<file path="src/rtl/div_unit.sv">
// Iterative radix-2 restoring divider for RV32M DIV/DIVU/REM/REMU.
// Stalls the pipe while busy and pulses done with a registered result.
module div_unit #(
    parameter int WIDTH = 32
) (
    input  logic             clk,
    input  logic             reset,
    input  logic             start,
    input  logic             kill,
    input  logic [3:0]       alu_control,
    input  logic [WIDTH-1:0] a,
    input  logic [WIDTH-1:0] b,
    output logic             busy,
    output logic             done,
    output logic [WIDTH-1:0] result
);

    localparam int CW = (WIDTH > 1) ? $clog2(WIDTH) : 1;

    localparam logic [1:0] S_IDLE = 2'd0;
    localparam logic [1:0] S_CALC = 2'd1;
    localparam logic [1:0] S_DONE = 2'd2;

    localparam logic [3:0] OP_DIV  = 4'b1011;
    localparam logic [3:0] OP_DIVU = 4'b1100;
    localparam logic [3:0] OP_REM  = 4'b1101;
    localparam logic [3:0] OP_REMU = 4'b1110;

    localparam logic [CW-1:0]    CNT_INIT = CW'(WIDTH - 1);
    localparam logic [WIDTH-1:0] MIN_NEG  = {1'b1, {(WIDTH-1){1'b0}}};

    logic [1:0]       state_q,  state_d;
    logic [WIDTH-1:0] rem_q,    rem_d;
    logic [WIDTH-1:0] quo_q,    quo_d;
    logic [WIDTH-1:0] dvs_q,    dvs_d;
    logic [CW-1:0]    cnt_q,    cnt_d;
    logic             quot_q,   quot_d;
    logic             qneg_q,   qneg_d;
    logic             rneg_q,   rneg_d;
    logic [WIDTH-1:0] result_q, result_d;

    logic             op_ok;
    logic             is_signed;
    logic             is_quot;
    logic             a_neg;
    logic             b_neg;
    logic [WIDTH-1:0] a_mag;
    logic [WIDTH-1:0] b_mag;
    logic             special;
    logic [WIDTH-1:0] special_res;
    logic             accept;
    logic [WIDTH:0]   rem_ext;
    logic [WIDTH:0]   trial;
    logic             ge;
    logic [WIDTH-1:0] rem_n;
    logic [WIDTH-1:0] quo_n;
    logic [WIDTH-1:0] fin_res;

    always_comb begin
        op_ok     = (alu_control == OP_DIV)  || (alu_control == OP_DIVU) ||
                    (alu_control == OP_REM)  || (alu_control == OP_REMU);
        is_signed = (alu_control == OP_DIV)  || (alu_control == OP_REM);
        is_quot   = (alu_control == OP_DIV)  || (alu_control == OP_DIVU);
        a_neg     = is_signed & a[WIDTH-1];
        b_neg     = is_signed & b[WIDTH-1];
        a_mag     = a_neg ? -a : a;
        b_mag     = b_neg ? -b : b;

        special     = 1'b0;
        special_res = '0;
        if (b == '0) begin
            special     = 1'b1;
            special_res = is_quot ? '1 : a;
        end else if (is_signed && (a == MIN_NEG) && (b == '1)) begin
            special     = 1'b1;
            special_res = is_quot ? MIN_NEG : '0;
        end

        accept = start & ~kill & (state_q != S_CALC) & op_ok;

        // Shifted partial remainder needs one extra bit when divisor > 2^(W-1).
        rem_ext = {rem_q, quo_q[WIDTH-1]};
        trial   = rem_ext - {1'b0, dvs_q};
        ge      = ~trial[WIDTH];
        rem_n   = ge ? trial[WIDTH-1:0] : rem_ext[WIDTH-1:0];
        quo_n   = {quo_q[WIDTH-2:0], ge};
        fin_res = quot_q ? (qneg_q ? -quo_n : quo_n)
                         : (rneg_q ? -rem_n : rem_n);
    end

    always_comb begin
        state_d  = state_q;
        rem_d    = rem_q;
        quo_d    = quo_q;
        dvs_d    = dvs_q;
        cnt_d    = cnt_q;
        quot_d   = quot_q;
        qneg_d   = qneg_q;
        rneg_d   = rneg_q;
        result_d = result_q;

        if (kill) begin
            state_d = S_IDLE;
        end else if (state_q == S_CALC) begin
            rem_d = rem_n;
            quo_d = quo_n;
            cnt_d = cnt_q - 1'b1;
            if (cnt_q == '0) begin
                result_d = fin_res;
                state_d  = S_DONE;
            end
        end else if (accept) begin
            rem_d  = '0;
            quo_d  = a_mag;
            dvs_d  = b_mag;
            cnt_d  = CNT_INIT;
            quot_d = is_quot;
            qneg_d = a_neg ^ b_neg;
            rneg_d = a_neg;
            if (special) begin
                result_d = special_res;
                state_d  = S_DONE;
            end else begin
                state_d  = S_CALC;
            end
        end else begin
            state_d = S_IDLE;
        end
    end

    always_ff @(posedge clk or posedge reset) begin
        if (reset) begin
            state_q  <= S_IDLE;
            rem_q    <= '0;
            quo_q    <= '0;
            dvs_q    <= '0;
            cnt_q    <= '0;
            quot_q   <= 1'b0;
            qneg_q   <= 1'b0;
            rneg_q   <= 1'b0;
            result_q <= '0;
        end else begin
            state_q  <= state_d;
            rem_q    <= rem_d;
            quo_q    <= quo_d;
            dvs_q    <= dvs_d;
            cnt_q    <= cnt_d;
            quot_q   <= quot_d;
            qneg_q   <= qneg_d;
            rneg_q   <= rneg_d;
            result_q <= result_d;
        end
    end

    assign busy   = (state_q == S_CALC);
    assign done   = (state_q == S_DONE);
    assign result = result_q;

endmodule

</file>
<file path="config.mk">
export PLATFORM = ihp-sg13g2
export DESIGN_NAME = div_unit
export DESIGN_NICKNAME = d
export VERILOG_FILES = /design/src/rtl/div_unit.sv
export SDC_FILE = /design/constraint.sdc
export NUM_CORES = 1
export LEC_CHECK = 0
export BUFFER_PORTS_ARGS = -buffer_cell sg13g2_buf_2
export CAP_MARGIN = 20
export CORE_MARGIN = 22
export CORE_UTILIZATION = 26
export CTS_BUF_LIST = sg13g2_buf_8
export DETAILED_ROUTE_END_ITERATION = 7
export PLACE_DENSITY = 0.52
export SLEW_MARGIN = 20
export SYNTH_ARGS = -nofsm -noshare
export SYNTH_HDL_FRONTEND = slang
export SYNTH_SLANG_ARGS = --single-unit
</file>
<file path="constraint.sdc">
create_clock -name clk -period 3.05 [get_ports clk]
set_input_delay 0.305 -clock clk [delete_from_list [all_inputs] [get_ports clk]]
set_output_delay 0.305 -clock clk [all_outputs]
set_load 0.02 [all_outputs]
</file>
=== Word-level counts from Yosys, hierarchy flattened ===
Index checks and enable logic that the tools add are counted.

* Bits in registers: 138
* Latch bits: 0
* Memory bits (writable): 0
* Bits in read-only memories: 0
* Input port bits: 72
* Output and inout bits: 34
* Word-level logic and storage cells: 75
* Memories kept: 0

* Add/sub/neg operators: 6
* Multipliers: 0
* Divide/modulo/power cells: 0
* Magnitude comparators: 0
* Equality and inequality tests: 11
* Shifts and indexed selects: 0
* Mux-type cells: 27
* Bitwise logic cells: 9
* Reductions and logical operators: 13

{| class="wikitable"
|+ Operator list
! kind !! number
|-
| $mux 32 || 18
|-
| $neg 32->32 || 4
|-
| $eq 32x32->1 const B || 2
|-
| $sub 33x32->33 || 1
|-
| $logic_not 32->1 || 1
|-
| $eq 4x4->1 const B || 4
|-
| $mux 2 || 5
|-
| $mux 5 || 2
|-
| $and 1x1->1 || 5
|-
| $logic_not 5->1 || 1
|-
| $sub 5x1->5 const B || 1
|-
| $logic_or 1x1->1 || 4
|-
| $ne 2x1->1 const B || 2
|-
| $reduce_and 4->1 || 1
|-
| $reduce_bool 2->1 || 2
|-
| $ne 3x2->1 const B || 1
|-
| $not 1->1 || 3
|-
| $reduce_and 3->1 || 1
|-
| $eq 2x1->1 const B || 1
|-
| $eq 2x2->1 const B || 1
|-
| $logic_and 1x1->1 || 2
|-
| $mux 1 || 2
|-
| $reduce_and 2->1 || 1
|-
| $xor 1x1->1 || 1
|}

=== Depth between registers and ports, before layout ===
Gate-level depths: netlist (run 1).

* Depth after elaboration: 10
* Gate-level depth with buffers: 25
* Mapped depth without buffers: 18

=== Worst setup path before layout (run 1) ===
No wires, ideal clock.

* Path type: register -> register
* From: register dvs_q[0]
* To: register result_q[27] (netlist: result[27])
* Library setup time: 0.125 ns
* Arrival time: 2.988 ns
* Path slack: -0.063 ns
* Stages on the path, launching flop included: 25
* Buffers on the path: 8
* Cell sequence: dfrbpq_1 > buf_8 > nor2b_2 > buf_8 > a221oi_1 > nand3_1 > a22oi_1 > buf_8 > a221oi_1 > o21ai_1 > buf_4 > mux2_2 > buf_8 > a221oi_1 > nor2b_1 > buf_4 > nor4_2 > nand4_1 > buf_4 > or3_1 > buf_4 > nor4_1 > mux2_1 > a21oi_1 > a21oi_1

* Cells in the longest elaborated chain, start to end: 7

{| class="wikitable"
|+ Ends and longest elaborated chain
! element !! line !! RTL
|-
| start, declared || 35 || <nowiki>logic [WIDTH-1:0] dvs_q, dvs_d;</nowiki>
|-
| start signal, assigned || 146 || <nowiki>dvs_q <= dvs_d;</nowiki>
|-
| $sub 33x32->33 * || 83 || <nowiki>trial = rem_ext - {1'b0, dvs_q};</nowiki>
|-
| $mux 32 / $not 1->1 (equally long branches) || 85, 84 ||
|-
| $neg 32->32, on equally long branches || 88, 87 ||
|-
| $mux 32, on equally long branches || 88, 87 ||
|-
| $mux 32 * || 87 || <nowiki>fin_res = quot_q ? (qneg_q ? -quo_n : quo_n)</nowiki>
|-
| $mux 32 * || 108 || <nowiki>if (cnt_q == '0) begin</nowiki>
|-
| $mux 32 * || 104 || <nowiki>end else if (state_q == S_CALC) begin</nowiki>
|-
| end signal, assigned || 151 || <nowiki>result_q <= result_d;</nowiki>
|-
| end, declared || 40 || <nowiki>logic [WIDTH-1:0] result_q, result_d;</nowiki>
|}

Mark *: on every way between the ends. The rest lies on a longest branch, timed or not. The select of a mux whose other input is x is not followed.
A chain may end at the register's enable or synchronous reset.

=== Worst setup path in the final report (run 1) ===
* From: register rem_q[9]
* To: register result_q[29] (netlist: result[29])

* Cells in the longest elaborated chain, start to end: 7

{| class="wikitable"
|+ Ends and longest elaborated chain
! element !! line !! RTL
|-
| start, declared || 33 || <nowiki>logic [WIDTH-1:0] rem_q, rem_d;</nowiki>
|-
| start signal, assigned || 144 || <nowiki>rem_q <= rem_d;</nowiki>
|-
| $sub 33x32->33 || 83 ||
|-
| $mux 32 / $not 1->1 (equally long branches) || 85, 84 ||
|-
| $neg 32->32, on equally long branches || 88, 87 ||
|-
| $mux 32, on equally long branches || 88, 87 ||
|-
| $mux 32 * || 87 ||
|-
| $mux 32 * || 108 ||
|-
| $mux 32 * || 104 ||
|}

Marked as above.

==> results of run 1 <==
==> logic make-up after synthesis <==
kind of cell / synth area share
XOR/XNOR: 0.105
flip-flops: 0.293
multiplexers: 0.0127
AND/OR/NAND/NOR: 0.284
buffers and inverters: 0.110
AO/OA/AOI/OAI: 0.194
==> per-stage QoR <==
stage / hold WS (ps) / utilization
after detailed placement: 278 / 0.282
after floorplan: 270 / -
after global placement: 274 / 0.282
after CTS: 193 / 0.297
final: 226 / 0.300
after global routing: 202 / 0.300
==> registers in the layout, summed over array words and instances, names as in the netlist <==
register / count
quot_q: 1
rneg_q: 1
result: 32
cnt_q: 5
rem_q: 32
state_q: 2
dvs_q: 32
quo_q: 32
qneg_q: 1
==> layer usage <==
metal | track usage | up-vias | share of wire
Metal5 | 0 | - | 0
Metal2 | 0.169 | 6117 | 0.52
Metal4 | 0.000508 | 0 | 0.032
Metal1 | - | 6882 | -
Metal3 | 0.114 | 352 | 0.45
==> layout make-up <==
cell class | count | area, sq um | area share
Sequential cell | 138 | 6770 | 0.257
Inverter | 74 | 412 | 0.0156
Clock buffer | 49 | 1160 | 0.0439
Timing Repair Buffer | 498 | 4070 | 0.154
Clock inverter | 10 | 54.4 | 0.00207
Multi-Input combinational cell | 1385 | 13900 | 0.527
==> timing repair <==
item / in CTS / in global routing
pin swaps: 3 / 65
cloned: 0 / 0
endpoints found under the setup margin: 4 / 31
hold endpoints to repair: 0 / 0
setup buffers: 3 / 20
gates resized for setup: 3 / 39
==> cell usage after synthesis, drive strengths merged (6+ instances only) <==
cell type,n,area share
or4,6,0.0038
nor2b,56,0.022
o21ai,254,0.10
nor3,41,0.016
a21o,34,0.019
nand3b,8,0.0044
dfrbpq,138,0.29
nand2,202,0.064
nand4,38,0.018
buf,253,0.092
nand3,80,0.031
a22oi,38,0.018
nand2b,60,0.024
xnor2,108,0.068
and2,30,0.012
or3,14,0.0077
nor2,144,0.045
a21oi,100,0.040
inv,74,0.018
mux2,16,0.013
and3,10,0.0055
or2,27,0.011
a221oi,28,0.018
nor4,30,0.019
xor2,59,0.037
==> power by group through the flow <==
stage	clock network, mW	logic (mW)	registers (mW)
floorplan	0	1.49	2.92
global placement	0	1.80	3.07
detailed placement	0	1.82	3.07
CTS	1.86	1.84	3.05
global route	1.96	2.11	3.09
finish	1.84	1.90	3.06
==> critical path: cells and delay by family (launching register included) <==
| kind | cells | cell delay (ps) |
|---|---|---|
| compound gates | 7 | 960 |
| mux | 1 | 260 |
| simple gates | 8 | 1130 |
| flops | 1 | 220 |
| buf+inv | 3 | 320 |
==> worst paths after layout <==
check,startpoint,to,slack [ps],depth (start not counted)
setup / recovery,rem_q[9],result[29],20,19
hold / removal,b[5],dvs_q[5],230,3
setup reg to reg,rem_q[9],result[29],20,19
hold reg to reg,result[20],result[20],280,2
max in group asynchronous,reset,dvs_q[29],1830,5
min in group asynchronous,reset,dvs_q[1],570,3
==> flow_summary.toml, run 1 <==
[outcome]
status = "complete, but fails checks"
violations = "fanout limit"

[routing]
detail_route.drc_violations = 0
route.layer.metal2.wl_microns = 32400
metal4_length_microns = 2030
drt_iter0_markers = 735
length_of_routed_metal3_wiring_microns = 28200
wire_per_inst_microns = 29.1
drt_pass1_iterations = 5
dr_total_vias = 13400
totalWireLength_microns = 62700
route.antenna.remaining_nets = 0
avgViaCountPerCell = 6.20

[logic_synthesis]
netlist_instances = 1850
dominantRegCellSynth = "sg13g2_dfrbpq_1"
number_of_distinct_standard_cells_referenced_by_the_synthesized_netlist = 35
synth-seq-cells = 138
syn_area_sq_um = 23100
syn_nets = 1922
synth_sequential_area_ratio = 0.293
synthesis.yosys.warnings = 1
synth.avg_cell_area_sq_um = 12.5

[clock_network]
clkLatencyLatePin_ps = 320
clk_path_buf_depth = 3
clkSlewWorstSetupHoldPaths_ps = 30
cts_tree = "done"
cts-hold-fix-buffers = 0
tritoncts.num_buffers = 49
cts.root.buffer_cell = "sg13g2_buf_8"
cts_num_sinks = 138
h_tree_depth = 5

[sta]
finClkSkew_ps = 9.93
period_utilization_post_route = 0.993
setup_repair_after_global_routing_missed_its_margin = "yes"
fin_tns_setup_ps = 0
maxSlewViolCount = 0
report.final.hold_viol_count = 0
worst_slew_pin_slew_ps = 677
post-route-min-period_ps = 3030
timing.final.ws_setup_ps = 21.8
relSlewSlack = 0.730
drv_fanout = 1
fmax_mhz = 330
finalSetupViolCount = 0

[critical_path]
critical_path.endpoint_type = "flip-flop"
kind_of_launch_point_of_the_worst_setup_path = "flip-flop"
worst-path-max-fanout = 6
arrival_ps = 3200
crit_path_cell_trace = "nor2b_1 -> a221oi_1 -> o21ai_1 -> buf_1 -> a21oi_1 -> a21o_2 -> o21ai_1 -> mux2_2 -> buf_1 -> a221oi_1 -> nor2b_1 -> nor4_2 -> nand4_1 -> buf_4 -> or3_1 -> nor4_2 -> nor3_1 -> nand3b_1 -> a22oi_1"
cp_slowest_stage_delay_ps = 260
worst_ep_required_time_ps = 3230
timing.critical_path.slowest_stage_cell = "sg13g2_mux2_2"
worstSetupPathType = "flip-flop to flip-flop"

[power_and_ir_drop]
switching_share = 0.288
powerDensity_nw_per_um2 = 258
design_power_total_mw = 6.80
power.combinational.fraction = 0.279
p_leak_nw = 3930
intPower_mw = 4.84
sequential_power_share = 0.450
total_switching_power_mw = 1.95
ir_drop_uv = 3010
clock_power_share = 0.271

[layout]
nNetsFinal = 2218
post_route_cells_drive_above_1_share = 0.117
fillerInstances = 6100
finish.cell_count_without_fillers = 2154
num_antenna_cells = 0
final_common_cell = "sg13g2_buf_1"
final_instance_area_sq_um = 26300
area_growth_syn_to_layout_pct = 14.2
mostFrequentLayoutCells = "sg13g2_buf_1, sg13g2_o21ai_1, sg13g2_nand2_1"

[placement]
dp_hpwl_microns = 52300
dpl_cell_area_sq_um = 24800
place_worst_setup_slack_ps = -220
number_of_placed_cells_counting_well_taps = 2073
gpl.final_weighted_congestion = 0.493
numPortBuffers = 105

[flow_run]
max_cap_violations = 0

[hold_path]
min-delay-path-class = "primary input to flip-flop"

[floorplan]
design.core.area_sq_um = 87700
initial_utilization = 0.263
floorplan.tapcells = 0
fp-row-count = 78
floorplan.die.width_microns = 342
top_level_ports = 106
die-height_microns = 342
dieArea_sq_um = 117000

[global_routing]
first_global_vias = 13400
first_pass_grt_wire_length_microns = 94300
overflow = 0
antenna_found_initial = 0
pin_count_of_the_biggest_net_entering_global_routing = 17
groute.usage.overall = 0.0694
Power figures use the tool's default switching activity.
==> run 2, diff against run 1 <==
- CAP_MARGIN: 20 -> not set
- CORE_UTILIZATION: 26 -> 40
- PLACE_DENSITY: 0.52 -> 0.69
==> run 2 against run 1 <==
The flow finishes with violations (fanout limit, setup timing). Sequential share of layout area is 0.68 points higher. Via count increased by 1.0%. Wire length is 9.0% lower. Critical path depth up 1. Worst hold slack better by 10 ps. Clock skew decreased by 1.3 ps. Die area fell by 31%. Sequential cell count unchanged. First-iteration DRC count is 20% higher. Cell area down 2.6%. Global-route usage grew 2.1 points.
==> flow_summary.toml, run 2 (synthesized netlist as in run 1, its figures left out) <==
[outcome]
status = "complete, but fails checks"
violations = "fanout limit, setup timing"

[routing]
drt_pass1_iterations = 5
detail_route.drc_violations = 0
route.antenna.remaining_nets = 0
avgViaCountPerCell = 6.54
drt_iter0_markers = 884
top_layer = "Metal5"
length_of_routed_metal3_wiring_microns = 24300
metal4_length_microns = 3770
dr_total_vias = 13500
totalWireLength_microns = 57000
wire_per_inst_microns = 27.7
route.layer.metal2.wl_microns = 28900

[sta]
relSlewSlack = 0.794
finalSetupViolCount = 9
post-route-min-period_ps = 3110
worst_slew_pin_slew_ps = 515
period_utilization_post_route = 1.02
finClkSkew_ps = 8.60
setup_repair_after_global_routing_missed_its_margin = "yes"
timing.final.ws_setup_ps = -62.2
drv_fanout = 1
report.final.hold_viol_count = 0
fmax_mhz = 321
maxSlewViolCount = 0

[placement]
place_worst_setup_slack_ps = -113
dp_hpwl_microns = 46100
dpl_cell_area_sq_um = 23900
numPortBuffers = 105
gpl.final_weighted_congestion = 0.509

[flow_run]
max_cap_violations = 0

[layout]
utilization = 0.449
post_route_cells_drive_above_1_share = 0.115
fillerInstances = 3578
area_growth_syn_to_layout_pct = 11.2
final_common_cell = "sg13g2_buf_1"
mostFrequentLayoutCells = "sg13g2_buf_1, sg13g2_o21ai_1, sg13g2_nand2_1"
multi_input_comb_area_sq_um = 13900
num_antenna_cells = 0
final_instance_area_sq_um = 25600
layout.area.seq_sq_um = 6770
nNetsFinal = 2126

[clock_network]
cts-hold-fix-buffers = 0
cts.root.buffer_cell = "sg13g2_buf_8"
tritoncts.num_buffers = 49
clk_path_buf_depth = 3
clkLatencyLatePin_ps = 310
clkSlewWorstSetupHoldPaths_ps = 30
cts_tree = "done"
h_tree_depth = 5
cts_num_sinks = 138

[power_and_ir_drop]
total_switching_power_mw = 1.92
clock_power_share = 0.273
design_power_total_mw = 6.73
p_leak_nw = 2090
sequential_power_share = 0.456
switching_share = 0.286
powerDensity_nw_per_um2 = 262
intPower_mw = 4.80
power.combinational.fraction = 0.272
ir_drop_uv = 4720

[critical_path]
worst_ep_required_time_ps = 3220
critical_path.endpoint_type = "flip-flop"
worst-path-max-fanout = 6
kind_of_launch_point_of_the_worst_setup_path = "flip-flop"
arrival_ps = 3280
worstSetupPathType = "flip-flop to flip-flop"

[floorplan]
floorplan.die.width_microns = 284
initial_utilization = 0.403
dieArea_sq_um = 80700
top_level_ports = 106
design.core.area_sq_um = 57200
floorplan.tapcells = 0
fp-row-count = 63
die-height_microns = 284

[global_routing]
groute.usage.overall = 0.0900
first_global_vias = 12800
overflow = 0
pin_count_of_the_biggest_net_entering_global_routing = 17
first_pass_grt_wire_length_microns = 86200
antenna_found_initial = 0

[hold_path]
min-delay-path-class = "primary input to flip-flop"
run 2: cell count changes in the layout (fill, tap and decap cells not counted), moves of 2 or more:
cell            previous run  this run
sg13g2_nor3_2              5         7
sg13g2_nand2_2             3         0
sg13g2_a21oi_1            92        90
sg13g2_buf_1             342       268
sg13g2_nor3_1             36        34
sg13g2_nor2b_1            53        51
sg13g2_a21oi_2             8        10
sg13g2_nor2b_2             3         5
sg13g2_buf_2             138       125
sg13g2_nand2_1           199       202
sg13g2_buf_4              10         4
run 2: final timing paths:
| path | slack [ps] | start | to | depth (start not counted) |
|---|---|---|---|---|
| max | -60 | dvs_q[0] | result[26] | 20 |
| min | 240 | b[5] | dvs_q[5] | 3 |
| max reg2reg | -60 | dvs_q[0] | result[26] | 20 |
| min reg2reg | 290 | result[20] | result[20] | 2 |
| max in group asynchronous | 1820 | reset | quo_q[24] | 5 |
| min in group asynchronous | 620 | reset | rem_q[3] | 3 |
run 2: routing by layer:
layer	track usage	up-vias
Metal4	0.00505	11
Metal5	0	-
Metal3	0.139	553
Metal2	0.226	6218
Metal1	-	6705
run 2: what timing repair did:
item                       4_1_cts  5_1_grt
resized for setup                3       46
setup buffers                    9       28
setup endpoints to repair        9       29
pin swaps                        6       47
run 2: power groups by stage:
stage / clock (mW) / sequential (mW) / combinational, mW
finish: 1.84 / 3.06 / 1.83
detailed placement: 0 / 3.07 / 1.67
floorplan: 0 / 2.92 / 1.49
global placement: 0 / 3.06 / 1.64
global route: 1.92 / 3.09 / 2.01
CTS: 1.84 / 3.06 / 1.69
run 2: area by class of cell:
class,instances,share of cell area
repair buffers,406,0.131
clock buffers,49,0.0451
inverters,74,0.0161
multi-input cells,1385,0.542
flip-flops and latches,138,0.264
clock inverters,10,0.00212
run 2: worst max-delay path, cell delays in order, from the launching register on:
cell	delay [ps]
sg13g2_dfrbpq_1	170
sg13g2_nor2b_2	100
sg13g2_buf_1	100
sg13g2_a22oi_1	100
sg13g2_nand3_1	120
sg13g2_a22oi_1	180
sg13g2_buf_2	150
sg13g2_nand4_1	140
sg13g2_a221oi_1	260
sg13g2_buf_2	150
sg13g2_o21ai_1	80
sg13g2_o21ai_1	140
sg13g2_o21ai_1	90
sg13g2_mux2_1	150
sg13g2_nor4_2	220
sg13g2_nor2b_2	160
sg13g2_nand4_1	180
sg13g2_buf_2	140
sg13g2_o21ai_1	130
sg13g2_xnor2_1	100
sg13g2_o21ai_1	90
run 2: metrics by stage:
step                hold WS, ps  TNS, ps  cells
floorplan                   270    -1.07   1850
global placement            281        0   1968
detailed placement          279     -368   1968
CTS                         202    -22.2   2036
global route                206    -3430   2062
finish                      236     -257   2062
==> run 3, diff against run 2 <==
- ABC_AREA: not set -> 1
- PLACE_DENSITY: 0.69 -> 0.7
==> run 3 against run 2 <==
The flow still finishes with violations (fanout limit, setup timing). Wire length fell by 1.0%. Area after synthesis is 17% lower. Global-route usage grew 1.0 points. Fmax down 31%. Critical endpoint is now result[3]. Largest power group is now combinational logic.
==> flow_summary.toml, run 3 <==
[critical_path]
arrival_ps = 4690
cp_slowest_stage_delay_ps = 180
reg2reg_depth = 60
cpMostUsedCell = "sg13g2_nand2_2"
kind_of_launch_point_of_the_worst_setup_path = "flip-flop"
worst-path-max-fanout = 2
worstSetupPathType = "flip-flop to flip-flop"
worstReg2RegEnd = "result[3]"
timing.critical_path.slowest_stage_cell = "sg13g2_dfrbpq_1"
r2r-start = "dvs_q[0]"
critical_path.endpoint_type = "flip-flop"
rrSetupSlack_ps = -1470
worst_ep_required_time_ps = 3220

[clock_network]
clkSlewWorstSetupHoldPaths_ps = 30
clk_path_buf_depth = 3
h_tree_depth = 5
cts_tree = "done"
cts_num_sinks = 138
tritoncts.num_buffers = 49
clkLatencyLatePin_ps = 310
cts.root.buffer_cell = "sg13g2_buf_8"

[routing]
dr_total_vias = 13700
avgViaCountPerCell = 5.83
detail_route.drc_violations = 0
route.antenna.remaining_nets = 0
drt_pass1_iterations = 7
wire_per_inst_microns = 24.0
drt_iter0_markers = 1059
totalWireLength_microns = 56400

[floorplan]
floorplan.tapcells = 0
initial_utilization = 0.407
dieArea_sq_um = 69000
top_level_ports = 106
fp-row-count = 57
design.core.area_sq_um = 47100
floorplan.die.width_microns = 263
die-height_microns = 263

[sta]
finClkSkew_ps = 10.3
worst_slew_pin_slew_ps = 321
relSlewSlack = 0.872
report.final.hold_viol_count = 0
setup_repair_after_global_routing_missed_its_margin = "yes"
finalSetupViolCount = 58
post-route-min-period_ps = 4520
period_utilization_post_route = 1.48
drv_fanout = 1
fmax_mhz = 221
maxSlewViolCount = 0
timing.final.ws_setup_ps = -1470

[logic_synthesis]
post-synth-top-count-cell = "sg13g2_nand2_1"
dominantRegCellSynth = "sg13g2_dfrbpq_1"
synth_sequential_area_ratio = 0.353
netlist_instances = 1580
synthesis.yosys.warnings = 1
synth.avg_cell_area_sq_um = 12.1
synth-seq-cells = 138
synth_area_leaders = "sg13g2_dfrbpq_1, sg13g2_o21ai_1, sg13g2_nand2_1, sg13g2_a21oi_1, sg13g2_nor2_1"
netlist.top_cell.by_area = "sg13g2_dfrbpq_1"
number_of_distinct_standard_cells_referenced_by_the_synthesized_netlist = 31
syn_nets = 1652
post-synth-top-area-fraction = 0.353
syn_area_sq_um = 19100
synthTopCellsByCount = "sg13g2_nand2_1, sg13g2_o21ai_1, sg13g2_inv_1"

[layout]
fillerInstances = 2626
finish.cell_count_without_fillers = 2349
final_instance_area_sq_um = 27400
area_growth_syn_to_layout_pct = 43.3
nNetsFinal = 2413
mostFrequentLayoutCells = "sg13g2_buf_1, sg13g2_o21ai_1, sg13g2_inv_1, sg13g2_nand2_1, sg13g2_buf_2"
num_antenna_cells = 0
post_route_cells_drive_above_1_share = 0.183
final_common_cell = "sg13g2_buf_1"

[placement]
dp_hpwl_microns = 40400
gpl.final_weighted_congestion = 0.547
number_of_placed_cells_counting_well_taps = 2085
numPortBuffers = 105
dpl_cell_area_sq_um = 23400

[hold_path]
timing.hold.worst.start = "kill"
min-delay-path-class = "primary input to flip-flop"
hold_path_end = "state_q[0]"
worst_hold_path.num_cells = 4

[global_routing]
pin_count_of_the_biggest_net_entering_global_routing = 17
first_global_vias = 12600
first_pass_grt_wire_length_microns = 81800
overflow = 0
groute.usage.overall = 0.0999
antenna_found_initial = 0

[power_and_ir_drop]
ir_drop_uv = 11000
p_leak_nw = 1410
powerDensity_nw_per_um2 = 380

[flow_run]
max_cap_violations = 0

[outcome]
violations = "fanout limit, setup timing"
status = "complete, but fails checks"
-- run 3: cell count changes after synthesis, moves of 25 or more --
cell             previous run  this run
sg13g2_xor2_1              59        27
sg13g2_a221oi_1            28         2
sg13g2_nor2b_1             54        21
sg13g2_nor2_1             144       176
sg13g2_xnor2_1            108        64
sg13g2_buf_2               39        10
sg13g2_o21ai_1            254       204
sg13g2_buf_1              191        66
sg13g2_inv_1               71       196
sg13g2_or2_1               27         2
sg13g2_a21oi_1             96       174
-- run 3: stage by stage --
step	hold WS [ps]	util	setup WS (ps)	setup TNS, ps	total power [mW]
2_1_floorplan	268	-	-736	-14540	5.67
3_3_place_gp	281	0.497	-901	-29670	7.12
4_1_cts	203	0.551	-1070	-27670	9.21
6_report	228	0.583	-1470	-45240	10.4
3_5_place_dp	285	0.497	-1110	-35230	7.20
5_1_grt	217	0.583	-1850	-67560	11.0
-- run 3: cell families after synthesis --
family	Yosys count	synth area share
AO/OA/AOI/OAI	425	0.209
buffers and inverters	274	0.0872
AND/OR/NAND/NOR	651	0.281
XOR/XNOR	91	0.0690
multiplexers	1	0.000948
flip-flops	138	0.353
-- run 3: final cells by class --
class / count / area [sq um] / area share
flip-flops and latches: 138 / 6760 / 0.247
clock buffers: 49 / 1160 / 0.0421
inverters: 197 / 1180 / 0.0432
multi-input cells: 1168 / 11300 / 0.411
clock inverters: 10 / 54.4 / 0.00199
repair buffers: 787 / 7010 / 0.255
-- run 3: how the worst max path moves through the flow --
stage / startpoint / to / slack [ps] / cells after the start
2_1_floorplan: dvs_q[0] / result[31] / -740 / 45
4_1_cts: dvs_q[1] / result[27] / -1070 / 48
3_5_place_dp: dvs_q[0] / result[28] / -1110 / 50
6_report: dvs_q[0] / result[3] / -1470 / 60
5_1_grt: dvs_q[0] / result[3] / -1850 / 60
3_3_place_gp: dvs_q[0] / result[18] / -900 / 48
-- run 3: metal layers --
layer,up-vias,wire length [microns],track usage
Metal5,-,74,0
Metal2,6212,29100,0.258
Metal1,6797,-,-
Metal4,8,4590,0.00761
Metal3,676,22600,0.147
-- run 3: what timing repair did --
item                                    4_1_cts  5_1_grt
endpoints found under the setup margin       42       70
hold buffers                                  0        0
gates resized for setup                      61      177
cloned                                        0        0
setup buffers                               139      249
pin swaps                                    52       78
-- run 3: worst max-delay path: cells and delay by family (launching register included) --
kind / cells / cell delay [ps]
and+or+nand+nor: 33 / 2130
buffers and inverters: 23 / 1650
AOI/OAI and AO/OA: 4 / 430
DFF: 1 / 180
-- run 3: where the power goes --
part	switching [mW]	total [mW]	internal, mW
clock network	0.637	1.82	1.18
logic	2.71	5.13	2.42
registers	0.258	3.45	3.19
total	3.61	10.4	6.80
